File: src/rtl/spi_adc_responder.sv
// SPI mode-0 responder that stands in for a 12-bit serial ADC.
// SPI pins are oversampled in the clk domain; each CS frame returns {zeros, sample} and captures MOSI.
module spi_adc_responder #(
  parameter int FRAME_BITS  = 16,
  parameter int DATA_BITS   = 12,
  parameter int SYNC_STAGES = 2
) (
  input  logic                  clk,
  input  logic                  rst_n,
  input  logic                  sck,
  input  logic                  cs_n,
  input  logic                  mosi,
  output logic                  miso,
  output logic                  miso_oe,
  input  logic [DATA_BITS-1:0]  sample_in,
  input  logic                  sample_load,
  output logic [FRAME_BITS-1:0] rx_data,
  output logic                  rx_valid,
  output logic                  busy,
  output logic                  frame_err
);

  localparam int CW = $clog2(FRAME_BITS + 1);

  typedef enum logic [1:0] {IDLE, SHIFT, DONE} state_t;

  state_t                 state_q, state_d;
  logic [SYNC_STAGES-1:0] sck_sync_q, sck_sync_d;
  logic [SYNC_STAGES-1:0] cs_sync_q, cs_sync_d;
  logic [SYNC_STAGES-1:0] mosi_sync_q, mosi_sync_d;
  logic                   sck_last_q, sck_last_d;
  logic                   cs_last_q, cs_last_d;
  logic [DATA_BITS-1:0]   hold_q, hold_d;
  logic [CW-1:0]          cnt_q, cnt_d;
  logic [FRAME_BITS-1:0]  tx_q, tx_d;
  logic [FRAME_BITS-1:0]  rx_sh_q, rx_sh_d;
  logic [FRAME_BITS-1:0]  rx_data_q, rx_data_d;
  logic                   rx_valid_q, rx_valid_d;
  logic                   busy_q, busy_d;
  logic                   frame_err_q, frame_err_d;
  logic                   miso_q, miso_d;
  logic                   miso_oe_q, miso_oe_d;
  logic [FRAME_BITS-1:0]  tx_load;

  logic sck_s, cs_s, mosi_s;
  logic sck_rise, sck_fall, cs_rise, cs_fall;

  assign sck_s    = sck_sync_q[SYNC_STAGES-1];
  assign cs_s     = cs_sync_q[SYNC_STAGES-1];
  assign mosi_s   = mosi_sync_q[SYNC_STAGES-1];
  assign sck_rise = sck_s & ~sck_last_q;
  assign sck_fall = ~sck_s & sck_last_q;
  assign cs_rise  = cs_s & ~cs_last_q;
  assign cs_fall  = ~cs_s & cs_last_q;

  always_comb begin
    sck_sync_d  = {sck_sync_q[SYNC_STAGES-2:0], sck};
    cs_sync_d   = {cs_sync_q[SYNC_STAGES-2:0], cs_n};
    mosi_sync_d = {mosi_sync_q[SYNC_STAGES-2:0], mosi};
    sck_last_d  = sck_s;
    cs_last_d   = cs_s;
    hold_d      = sample_load ? sample_in : hold_q;
    state_d     = state_q;
    cnt_d       = cnt_q;
    tx_d        = tx_q;
    rx_sh_d     = rx_sh_q;
    rx_data_d   = rx_data_q;
    rx_valid_d  = 1'b0;
    frame_err_d = 1'b0;
    busy_d      = busy_q;
    miso_d      = miso_q;
    miso_oe_d   = miso_oe_q;
    tx_load     = '0;
    tx_load[DATA_BITS-1:0] = sample_load ? sample_in : hold_q;

    case (state_q)
      IDLE: begin
        miso_d    = 1'b0;
        miso_oe_d = 1'b0;
        busy_d    = 1'b0;
        if (cs_fall) begin
          tx_d      = tx_load;
          miso_d    = tx_load[FRAME_BITS-1];
          miso_oe_d = 1'b1;
          busy_d    = 1'b1;
          cnt_d     = '0;
          state_d   = SHIFT;
        end
      end
      SHIFT: begin
        // CS wins over a coincident SCK edge; any early rise is an abort.
        if (cs_rise) begin
          frame_err_d = 1'b1;
          busy_d      = 1'b0;
          miso_oe_d   = 1'b0;
          miso_d      = 1'b0;
          state_d     = IDLE;
        end else if (sck_rise) begin
          rx_sh_d = {rx_sh_q[FRAME_BITS-2:0], mosi_s};
          cnt_d   = cnt_q + CW'(1);
          if (cnt_d == CW'(FRAME_BITS)) begin
            rx_data_d  = rx_sh_d;
            rx_valid_d = 1'b1;
            miso_d     = 1'b0;
            state_d    = DONE;
          end
        end else if (sck_fall) begin
          tx_d   = {tx_q[FRAME_BITS-2:0], 1'b0};
          miso_d = tx_q[FRAME_BITS-2];
        end
      end
      DONE: begin
        miso_d = 1'b0;
        if (cs_rise) begin
          busy_d    = 1'b0;
          miso_oe_d = 1'b0;
          state_d   = IDLE;
        end
      end
      default: state_d = IDLE;
    endcase
  end

  // cs sync resets low so a CS already asserted at release never looks like a fall.
  always_ff @(posedge clk or negedge rst_n) begin
    if (!rst_n) begin
      state_q     <= IDLE;
      sck_sync_q  <= '0;
      cs_sync_q   <= '0;
      mosi_sync_q <= '0;
      sck_last_q  <= 1'b0;
      cs_last_q   <= 1'b0;
      hold_q      <= '0;
      cnt_q       <= '0;
      tx_q        <= '0;
      rx_sh_q     <= '0;
      rx_data_q   <= '0;
      rx_valid_q  <= 1'b0;
      busy_q      <= 1'b0;
      frame_err_q <= 1'b0;
      miso_q      <= 1'b0;
      miso_oe_q   <= 1'b0;
    end else begin
      state_q     <= state_d;
      sck_sync_q  <= sck_sync_d;
      cs_sync_q   <= cs_sync_d;
      mosi_sync_q <= mosi_sync_d;
      sck_last_q  <= sck_last_d;
      cs_last_q   <= cs_last_d;
      hold_q      <= hold_d;
      cnt_q       <= cnt_d;
      tx_q        <= tx_d;
      rx_sh_q     <= rx_sh_d;
      rx_data_q   <= rx_data_d;
      rx_valid_q  <= rx_valid_d;
      busy_q      <= busy_d;
      frame_err_q <= frame_err_d;
      miso_q      <= miso_d;
      miso_oe_q   <= miso_oe_d;
    end
  end

  assign miso      = miso_q;
  assign miso_oe   = miso_oe_q;
  assign rx_data   = rx_data_q;
  assign rx_valid  = rx_valid_q;
  assign busy      = busy_q;
  assign frame_err = frame_err_q;

endmodule

File: config.mk
export PLATFORM = asap7
export DESIGN_NAME = spi_adc_responder
export DESIGN_NICKNAME = d
export VERILOG_FILES = /design/src/rtl/spi_adc_responder.sv
export SDC_FILE = /design/constraint.sdc
export NUM_CORES = 1
export LEC_CHECK = 0
export ABC_AREA = 0
export BUFFER_PORTS_ARGS = -buffer_cell BUFx2_ASAP7_75t_R
export CAP_MARGIN = 20
export CORE_MARGIN = 1.2
export CORE_UTILIZATION = 35
export CORNER = WC
export DETAILED_ROUTE_END_ITERATION = 7
export PLACE_DENSITY = 0.61
export SETUP_SLACK_MARGIN = 10.0
export SLEW_MARGIN = 30
export SYNTH_ARGS = -nofsm -noshare
export SYNTH_HDL_FRONTEND = slang
export SYNTH_SLANG_ARGS = --single-unit
File: constraint.sdc
# times in ps, capacitances in fF
create_clock -name clk -period 540 [get_ports clk]
set_input_delay 54 -clock clk [delete_from_list [all_inputs] [get_ports clk]]
set_output_delay 54 -clock clk [all_outputs]
set_load 1 [all_outputs]
# After elaboration in Yosys (flattened, before gate mapping)
# Cells that the tools add are included.
# word_totals
ff_bits	77
inputBits	18
out_inout_bits	21
# op_classes
add_sub_neg	1
eq_ne	14
muxes	30
n_bitwise	9
reduce_logical	13
# ops
cell	n
$mux W15	4
$pmux W15 S2	1
$mux W5	3
$mux W1	12
$mux W12	1
$ne A2 B2 Y1 const B	6
$reduce_and A4 Y1	3
$mux W2	5
$pmux W5 S2	1
$ne A4 B4 Y1 const B	2
$ne A3 B3 Y1 const B	2
$pmux W2 S3	1
$reduce_and A3 Y1	2
$reduce_bool A2 Y1	3
$add A5 B1 Y5 const B	1
$eq A5 B5 Y1 const B	1
$not A1 Y1	5
$reduce_and A5 Y1	1
$and A1 B1 Y1	4
$pmux W1 S2	2
$reduce_or A2 Y1	2
$eq A2 B1 Y1 const B	1
$eq A2 B2 Y1 const B	1
$logic_not A2 Y1	1
other kinds (2)	2

# Depth between registers and ports, before layout
# Gate-level depths: netlist of run 1.
# depth
word_depth	6
ltp_mapped	7

# Worst setup path before layout of run 1
# OpenSTA, ideal clock, no wires.
# synth_timing
kind	flip-flop to flip-flop
startpoint	reg cnt_q[0]
endpoint	reg rx_data_q[0], in the netlist rx_data[0]
setup_ps	34.0
arrival_time_ps	355.1
setup_slack_ps	150.9
path_stages_with_launch	7
path_buffers	2
path_cell_list	DFFASRHQNx1 OR4x1 NOR2x2 AND3x1 BUFx6f BUFx12f OA21x2
# synth_between
elab_chain_len	3
# synth_lines
item	line	text
from (decl)	34	logic [CW-1:0] cnt_q, cnt_d;
from (signal assigned)	151	cnt_q <= cnt_d;
$add A5 B1 Y5	100	cnt_d = cnt_q + CW'(1);
$eq A5 B5 Y1	101	if (cnt_d == CW'(FRAME_BITS)) begin
$reduce_and A4 Y1 (no source line)	n/a	
to (signal assigned)	154	rx_data_q <= rx_data_d;
to (decl)	37	logic [FRAME_BITS-1:0] rx_data_q, rx_data_d;
# Every way passes these cells.
# A chain may end at the register's enable or synchronous reset.

# Worst setup path after layout of run 1
# layout_timing
startpoint	reg cnt_q[0]
endpoint	reg rx_data_q[12], in the netlist rx_data[12]
# Same word-level chain as after synthesis.

==> results of run 1 <==
==> placed cells by master, fill, tap and decap left out <==
| master | netlist | routed |
|---|---|---|
| AND4x1 | 3 | 3 |
| TIEHIx1 | 1 | 77 |
| OA211x2 | 4 | 4 |
| NOR2x1 | 14 | 14 |
| OR2x2 | 1 | 1 |
| NAND2x1 | 31 | 31 |
| OR4x1 | 1 | 1 |
| OR3x1 | 5 | 5 |
| BUFx2 | 18 | 66 |
| OAI21x1 | 6 | 6 |
| INVx2 | 2 | 2 |
| BUFx16f | 0 | 2 |
| BUFx5 | 0 | 1 |
| BUFx4 | 0 | 10 |
| NOR2x2 | 1 | 1 |
| AND3x1 | 20 | 20 |
| XNOR2x1 | 1 | 1 |
| OA21x2 | 36 | 36 |
| AND2x2 | 5 | 5 |
| AO32x1 | 2 | 2 |
| BUFx8 | 0 | 1 |
| INVx3 | 0 | 3 |
| AO21x1 | 33 | 33 |
| MAJx2 | 1 | 1 |
| DFFASRHQNx1 | 77 | 77 |
| AND3x2 | 1 | 1 |
| AOI21x1 | 18 | 18 |
| XOR2x2 | 1 | 1 |
| AND5x1 | 1 | 1 |
| INVx1 | 40 | 40 |
| INVx5 | 0 | 2 |
==> flip-flops by register name, indices dropped and copies added (netlist names), 2 cells and up <==
register / cells
rx_data: 16
rx_sh_q: 15
tx_q: 15
hold_q: 12
cnt_q: 5
cs_sync_q: 2
mosi_sync_q: 2
sck_sync_q: 2
state_q: 2
==> per-stage QoR <==
| stage | total power [W] | hold WS (ps) | instance area [um2] | util | cells |
|---|---|---|---|---|---|
| after floorplan | 0.000237 | 25.8 | 54.9 | - | 406 |
| after global placement | 0.000248 | 61.0 | 58.3 | 0.408 | 515 |
| after detailed placement | 0.000250 | 60.9 | 58.4 | 0.408 | 515 |
| after CTS | 0.000331 | 5.00 | 61.3 | 0.429 | 550 |
| after global routing | 0.000343 | 0.388 | 62.1 | 0.434 | 554 |
| final | 0.000329 | 8.03 | 62.1 | 0.434 | 554 |
==> layout make-up <==
| cell class | count | share of cell area |
|---|---|---|
| Sequential cell | 77 | 0.470 |
| Tie cell | 77 | 0.0542 |
| Inverter | 42 | 0.0300 |
| Clock inverter | 5 | 0.00681 |
| Timing Repair Buffer | 69 | 0.0901 |
| Tap cell | 88 | 0.0413 |
| Multi-Input combinational cell | 185 | 0.289 |
| Clock buffer | 11 | 0.0188 |
==> routing by layer <==
layer  track usage  up-vias  wire length, um
M1               -     1253                -
M2           0.119     1832              346
M3          0.0972       98              401
M4          0.0135       38               45
M5          0.0310        0               51
M6               0        0                0
M7               0        -                0
==> worst min-delay path: cells and delay by family <==
family   cells  cell delay, ps
buf+inv      3              75
==> where the power goes <==
part           switching (W)   total, W  internal (W)
sequential         0.0000229   0.000169      0.000146
clock              0.0000468  0.0000802     0.0000334
combinational      0.0000388  0.0000799     0.0000408
==> logic make-up (layout without fill, tap and decap cells) <==
logic type                 after synthesis  count (layout)  synth area share
buffers and inverters                   67             127            0.0848
xor gates and xnor gates                 2               2           0.00650
and+or+nand+nor                         83              83             0.144
AOI/OAI and AO/OA                       99              99             0.195
adders and majority gates                1               1           0.00255
DFF                                     77              77             0.566
other                                    1              77          0.000848
==> final timing paths <==
kind,cells past startpoint,start,end
worst max-delay path,5,cnt_q[0],rx_data[12]
worst min-delay path,3,sck,sck_sync_q[0]
worst max register to register,5,cnt_q[0],rx_data[12]
worst min register to register,1,cs_sync_q[0],cs_sync_q[1]
max in group asynchronous,6,rst_n,cnt_q[3]
min in group asynchronous,4,rst_n,hold_q[6]
==> flow_metrics.py, run 1 <==
metrics = {
    "status": {
        "status": "finished clean",
    },
    "cells_and_area": {
        "final_nets": 479,
        "drive_gt1_frac": 0.294,
        "antenna_cells": 0,
        "fillers": 729,
        "area_delta_synth_final_pct": 20.5,
        "multi_input_area_um2": 17.9,
        "seqCellArea_um2": 29.2,
    },
    "floorplan": {
        "rows": 44,
        "dieArea_um2": 211,
        "die_w_um": 14.5,
        "core_um2": 143,
        "io_pins": 39,
        "start_util": 0.360,
        "die_h_um": 14.5,
    },
    "timing": {
        "slew_headroom": 0.339,
        "finalWorstSetupSlack_ps": 89.2,
        "tightest_slew_ps": 211,
        "period_share": 0.835,
        "slew_violations": 0,
        "fin_skew_ps": 7.20,
        "min_period_ps": 451,
        "fmax_mhz": 2220,
        "rsz0062_at_grt": "false",
        "finalSetupViolations": 0,
        "setup_tns_ps": 0,
        "hold_viol_final": 0,
    },
    "placement": {
        "routabilityCongestion": 0.520,
        "hpwl_um": 590,
        "port_buffers": 38,
        "dp_slack_ps": 94.2,
    },
    "clock_network": {
        "post_cts_resized": 0,
        "clk_path_buf_depth": 2,
        "clkSlewWorstSetupHoldPaths_ps": 38,
        "post_cts.repair.setup_buffers": 0,
        "insertion_delay_ps": 94,
        "clock-root-buffer": "BUFx4",
        "htreeDepth": 3,
        "cts_made_buffers": 9,
        "cts_hold_buf": 19,
        "cts_sinks": 77,
        "cts_tree": "built",
    },
    "critical_path": {
        "start_kind": "flop",
        "cp_num_buf_inv": 1,
        "crit_family": "simple AND/OR/NAND/NOR gates",
        "crit_slowest_cell": "DFFASRHQNx1",
        "slowest_delay_ps": 126,
        "required_ps": 606,
        "crit_path_end_kind": "flop",
        "reg2reg_slack_ps": 89,
        "crit_arrival_ps": 516,
        "path_cells": "OR4x1 -> NOR2x2 -> AND3x1 -> BUFx2 -> OA21x2",
        "path_max_fanout": 21,
        "crit_type": "reg -> reg",
    },
    "power_and_ir_drop": {
        "leakage_nw": 570,
        "ir_drop_mv": 1.48,
        "p_per_area_nw_per_um2": 5300,
    },
    "yosys": {
        "syn-cell-area_um2": 51.6,
        "syn_avg_cell_area_um2": 0.156,
        "synth_area_leaders": "DFFASRHQNx1, OA21x2, AO21x1",
        "synthArstFlopShare": 1.00,
        "synth_warnings": 1,
        "synth_top_cell_area_share": 0.566,
        "ys_ff_latch": 77,
        "yosysSeqAreaShare": 0.566,
        "synth.most_common_cell": "DFFASRHQNx1",
        "netlist_instances": 330,
        "yosysUniqueCellTypes": 28,
        "synth_common_cells": "DFFASRHQNx1, INVx1, OA21x2",
        "yosysTopAreaCell": "DFFASRHQNx1",
        "synth_flop_cell": "DFFASRHQNx1",
    },
    "grt": {
        "grt_util_all_layers": 0.0528,
        "grt_pass1_vias": 3138,
        "grt_max_degree": 57,
        "gr-total-overflow": 0,
        "grt_pass1_wl_um": 1440,
    },
    "detailed_routing": {
        "via_per_inst": 5.81,
        "detail_route.iter0.violations": 58,
        "num_vias": 3221,
        "wl_per_cell_um": 1.52,
        "drc_errors": 0,
        "antenna_left": 0,
        "routed_wl_um": 844,
        "firstDrtPassIters": 3,
    },
    "worst_hold_path": {
        "hold_path_class": "in -> reg",
    },
    "flow_run": {
        "maxCapViolCount": 0,
    },
}
(Power assumes the default switching activity.)
==> inputs of run 2 (changes only) <==
Settings changed: ABC_AREA 0 to 1.
Clock period 540 ps to 420 ps, I/O delays scaled along.
==> flow_metrics.py, run 2 <==
metrics = {
    "placement": {
        "dpl.cell_count": 552,
        "hpwl_um": 627,
        "dp_slack_ps": 21.5,
        "placed_cell_area_um2": 62.2,
        "routabilityCongestion": 0.510,
        "port_buffers": 38,
    },
    "yosys": {
        "synth_common_cells": "DFFASRHQNx1, NAND2x1, OAI21x1",
        "ys_ff_latch": 77,
        "synth_area_leaders": "DFFASRHQNx1, OAI21x1, NAND2x1",
        "yosys.area_share.simple": 0.173,
        "synthArstFlopShare": 1.00,
        "netlist_instances": 350,
        "synth_compound_area_frac": 0.202,
        "synth_flop_cell": "DFFASRHQNx1",
        "yosysUniqueCellTypes": 25,
        "synth_warnings": 1,
        "synth_comb_area_leader": "compound AO/OA/AOI/OAI gates",
        "synth_xor_area_frac": 0.00296,
        "syn-cell-area_um2": 54.1,
        "synth_top_cell_area_share": 0.540,
        "synth.most_common_cell": "DFFASRHQNx1",
        "syn_avg_cell_area_um2": 0.155,
        "yosysTopAreaCell": "DFFASRHQNx1",
        "yosys.area_share.adder": 0,
        "yosysSeqAreaShare": 0.540,
    },
    "detailed_routing": {
        "detail_route.iter0.violations": 48,
        "num_vias": 3398,
        "wl_per_cell_um": 1.49,
        "routed_wl_um": 888,
        "drc_errors": 0,
        "firstDrtPassIters": 4,
        "via_per_inst": 5.72,
        "antenna_left": 0,
    },
    "clock_network": {
        "clkSlewWorstSetupHoldPaths_ps": 36,
        "cts_tree": "built",
        "htreeDepth": 3,
        "clock-root-buffer": "BUFx4",
        "insertion_delay_ps": 92,
        "clk_path_buf_depth": 2,
        "cts_sinks": 77,
        "cts_made_buffers": 9,
    },
    "power_and_ir_drop": {
        "p_per_area_nw_per_um2": 6070,
        "ir_drop_mv": 1.43,
        "leakage_nw": 623,
        "power_w": 0.000400,
    },
    "grt": {
        "gr-total-overflow": 0,
        "grt_max_degree": 31,
        "grt_util_all_layers": 0.0530,
        "grt_pass1_vias": 3286,
        "grt_pass1_wl_um": 1530,
    },
    "cells_and_area": {
        "drive_gt1_frac": 0.248,
        "finalNonFillerCells": 594,
        "antenna_cells": 0,
        "fin_area_um2": 65.9,
        "layout_common_cells": "DFFASRHQNx1, TIEHIx1, BUFx2, NAND2x1, OAI21x1",
        "final_nets": 518,
        "largest_reg_flops": 16,
        "area_delta_synth_final_pct": 21.9,
    },
    "floorplan": {
        "dieArea_um2": 220,
        "start_util": 0.360,
        "core_um2": 150,
        "rows": 45,
        "die_h_um": 14.8,
        "io_pins": 39,
        "die_w_um": 14.8,
    },
    "critical_path": {
        "slowest_delay_ps": 112,
        "required_ps": 481,
        "crit_slowest_cell": "DFFASRHQNx1",
        "cp_num_buf_inv": 2,
        "crit_family": "simple AND/OR/NAND/NOR gates",
        "start_kind": "flop",
        "crit_path_start": "cnt_q[1]",
        "crit_type": "reg -> reg",
        "path_max_fanout": 12,
        "crit_path_end_kind": "flop",
        "crit_arrival_ps": 455,
        "path_cells": "NOR2x2 -> NAND3x1 -> INVx1 -> NAND2x2 -> BUFx3 -> NAND2x1 -> OAI21x1",
        "regToRegStartpoint": "cnt_q[1]",
    },
    "status": {
        "status": "finished clean",
    },
    "flow_run": {
        "maxCapViolCount": 0,
    },
    "timing": {
        "slew_headroom": 0.505,
        "fmax_mhz": 2540,
        "tightest_slew_ps": 158,
        "finalWorstSetupSlack_ps": 26.3,
        "rsz0062_at_grt": "false",
        "hold_viol_final": 0,
        "fin_skew_ps": 6.25,
        "setup_tns_ps": 0,
        "slew_violations": 0,
        "min_period_ps": 394,
        "finalSetupViolations": 0,
        "period_share": 0.937,
    },
    "worst_hold_path": {
        "hold_path_class": "in -> async",
    },
}
==> run 2: final timing paths <==
path,end,slack (ps),cells after the start
max in group asynchronous,tx_q[8],283,4
setup reg to reg,rx_data[1],26,7
hold reg to reg,mosi_sync_q[1],67,1
hold / removal,rx_data[7],10,3
min in group clk,hold_q[2],25,5
setup / recovery,rx_data[1],26,7
==> run 2: tightest hold or removal path, cell delays in order <==
cell,delay (ps)
BUFx2,19
BUFx2,23
BUFx3,67
==> run 2: timing repair <==
item,in CTS,in global routing
setup buffers,0,3
endpoints found under the setup margin,0,17
hold endpoints to repair,53,0
gates resized for setup,0,1
hold buffers,24,0
==> run 2: stage by stage <==
stage	hold WS [ps]	utilization
floorplan	13.8	-
global placement	49.1	0.414
detailed placement	49.0	0.414
CTS	9.94	0.437
global route	8.85	0.439
finish	10.4	0.439
==> run 2: kinds of logic (layout without fill, tap and decap cells) <==
group,count (synthesis),after routing
flops,77,77
xor+xnor,1,1
simple gates,99,99
compound gates,100,100
other cells,1,77
buf+inv,72,150
==> run 2: cell type report <==
class / instances / area [um2]
flip-flops and latches: 77 / 29.2
tie cells: 77 / 3.37
multi-input cells: 200 / 20.4
clock buffers: 12 / 1.47
repair buffers: 81 / 6.21
fillers: 777 / 84.3
well taps: 90 / 2.62
inverters: 54 / 2.42
clock inverters: 3 / 0.219
==> run 2: power breakdown <==
group          total, W  internal [W]  leakage, nW  switching (W)
logic          0.000110     0.0000461          434      0.0000631
registers      0.000181      0.000159          160      0.0000222
clock network  0.000109     0.0000527         28.9      0.0000565
==> run 2: per-layer routing <==
metal | share of wire | vias up | GRT usage | wire length, um
M1 | - | 1321 | - | -
M2 | 0.41 | 1922 | 0.122 | 367
M3 | 0.50 | 122 | 0.101 | 444
M4 | 0.050 | 33 | 0.0139 | 44
M5 | 0.035 | 0 | 0.0234 | 31
M6 | 0 | 0 | 0 | 0
M7 | 0 | - | 0 | 0
==> inputs of run 3 (changes only) <==
Settings changed: CORE_ASPECT_RATIO set to 0.6.
==> flow_metrics.py, run 3 (same netlist as run 2, synthesis figures left out) <==
metrics = {
    "placement": {
        "routabilityCongestion": 0.531,
        "dpl.cell_count": 533,
        "dp_slack_ps": 16.7,
        "port_buffers": 38,
        "hpwl_um": 642,
    },
    "floorplan": {
        "rows": 35,
        "io_pins": 39,
        "start_util": 0.358,
        "dieArea_um2": 222,
        "die_h_um": 12.0,
        "core_um2": 151,
        "die_w_um": 18.4,
    },
    "power_and_ir_drop": {
        "p_int_w": 0.000266,
        "ir_drop_mv": 2.14,
        "p_per_area_nw_per_um2": 6140,
        "leakage_nw": 635,
        "p_sw_frac": 0.341,
        "power.switching_w": 0.000139,
        "p_comb_frac": 0.273,
        "p_seq_frac": 0.449,
        "clockPowerShare": 0.278,
    },
    "timing": {
        "slew_headroom": 0.501,
        "finalWorstSetupSlack_ps": 27.8,
        "rsz0062_at_grt": "false",
        "setup_tns_ps": 0,
        "hold_viol_final": 0,
        "fin_skew_ps": 5.96,
        "timing.hold.ws_ps": 4.73,
        "slew_violations": 0,
        "min_period_ps": 392,
        "period_share": 0.934,
        "finalSetupViolations": 0,
        "fmax_mhz": 2550,
        "tightest_slew_ps": 160,
    },
    "worst_hold_path": {
        "hold_depth": 4,
        "hold_path_class": "in -> reg",
        "hold_path_end": "hold_q[1]",
        "hold_start": "sample_in[1]",
    },
    "grt": {
        "grt_max_degree": 46,
        "grt_pass1_wl_um": 1480,
        "grt_util_all_layers": 0.0504,
        "grt_pass1_vias": 3043,
        "gr-total-overflow": 0,
    },
    "detailed_routing": {
        "wl_m2_um": 411,
        "detail_route.iter0.violations": 34,
        "antenna_left": 0,
        "dr_wl_m3_um": 377,
        "firstDrtPassIters": 4,
        "routed_wl_um": 884,
        "num_vias": 3373,
        "drc_errors": 0,
        "via_per_inst": 5.84,
        "wl_m4_um": 65,
        "wl_per_cell_um": 1.53,
    },
    "critical_path": {
        "crit_arrival_ps": 452,
        "path_common_cell": "NAND2x2",
        "r2r_end": "rx_data[2]",
        "crit_family": "simple AND/OR/NAND/NOR gates",
        "start_kind": "flop",
        "reg2reg_slack_ps": 28,
        "regToRegStartpoint": "state_q[1]",
        "crit_slowest_cell": "DFFASRHQNx1",
        "cp_num_buf_inv": 1,
        "path_cells": "NAND2x2 -> NOR3x2 -> NAND2x2 -> BUFx8 -> NAND2x1 -> OAI21x1",
        "path_max_fanout": 32,
        "crit_path_end_kind": "flop",
        "slowest_delay_ps": 119,
        "worstRegToRegCells": 6,
        "required_ps": 480,
        "crit_path_start": "state_q[1]",
        "crit_type": "reg -> reg",
    },
    "clock_network": {
        "insertion_delay_ps": 92,
        "cts_made_buffers": 9,
        "clock-root-buffer": "BUFx4",
        "clkSlewWorstSetupHoldPaths_ps": 34,
        "htreeDepth": 3,
        "clk_path_buf_depth": 2,
        "cts_sinks": 77,
        "cts_tree": "built",
    },
    "cells_and_area": {
        "utilization": 0.438,
        "fillers": 773,
        "finalNonFillerCells": 578,
        "drive_gt1_frac": 0.256,
        "final_nets": 522,
        "final_common_cell": "BUFx2",
        "largest_reg_flops": 16,
        "layout_common_cells": "BUFx2, DFFASRHQNx1, TIEHIx1, NAND2x1, OAI21x1",
        "antenna_cells": 0,
        "area_delta_synth_final_pct": 22.2,
    },
    "status": {
        "status": "finished clean",
    },
    "flow_run": {
        "maxCapViolCount": 0,
    },
}
-- run 3: cell count changes in the layout (fill, tap and decap cells not counted) --
cell	delta
BUFx8	+2
BUFx4f	-1
INVx3	-3
BUFx3	+1
BUFx2	+4
BUFx12	+1
NOR3x1	-1
NOR3x2	+1
-- run 3: cell type report --
class	instances	area [um2]	share of cell area
Tie cell	77	3.37	0.0510
Sequential cell	77	29.2	0.442
Multi-Input combinational cell	200	20.5	0.311
Clock buffer	15	1.79	0.0271
Tap cell	70	2.04	0.0309
Inverter	54	2.42	0.0366
Timing Repair Buffer	85	6.74	0.102
-- run 3: stage by stage --
step / total power [W] / cell area [um2]
6_report: 0.000406 / 66.1
5_1_grt: 0.000423 / 66.1
4_1_cts: 0.000406 / 64.8
3_5_place_dp: 0.000291 / 61.7
3_3_place_gp: 0.000290 / 61.7
2_1_floorplan: 0.000276 / 57.4
-- run 3: per-layer routing --
layer  vias to the layer above  GRT usage  share of wire
M4                          34     0.0164          0.074
M7                           -          0              0
M1                        1329          -              -
M2                        1877      0.129           0.46
M3                         133     0.0867           0.43
M6                           0          0              0
M5                           0     0.0171          0.033
-- run 3: power by group through the flow --
stage | combinational, W | sequential, W | clock [W]
after floorplan | 0.0000923 | 0.000184 | 0
after global placement | 0.000104 | 0.000186 | 0
after detailed placement | 0.000105 | 0.000186 | 0
after CTS | 0.000108 | 0.000183 | 0.000115
after global routing | 0.000118 | 0.000184 | 0.000121
final | 0.000111 | 0.000182 | 0.000113
-- run 3: what timing repair did --
item	4_1_cts	5_1_grt
endpoints found under the setup margin	0	34
resized for setup	0	2
hold endpoints to repair	54	16
hold buffers	18	5
setup buffers	0	5
-- run 3: how the worst max path moves through the flow --
stage | endpoint | slack (ps) | depth (start not counted)
after CTS | rx_data[5] | 14 | 7
after global routing | rx_data[4] | 13 | 6
after detailed placement | rx_data[1] | 17 | 7
after floorplan | rx_data[2] | 25 | 7
final | rx_data[2] | 28 | 6
after global placement | rx_data[8] | 24 | 7
-- run 3: worst reg2reg max path: stages (launching register included) --
cell and delay (ps):
DFFASRHQNx1 119, NAND2x2 60, NOR3x2 46, NAND2x2 23
BUFx8 58, NAND2x1 42, OAI21x1 15
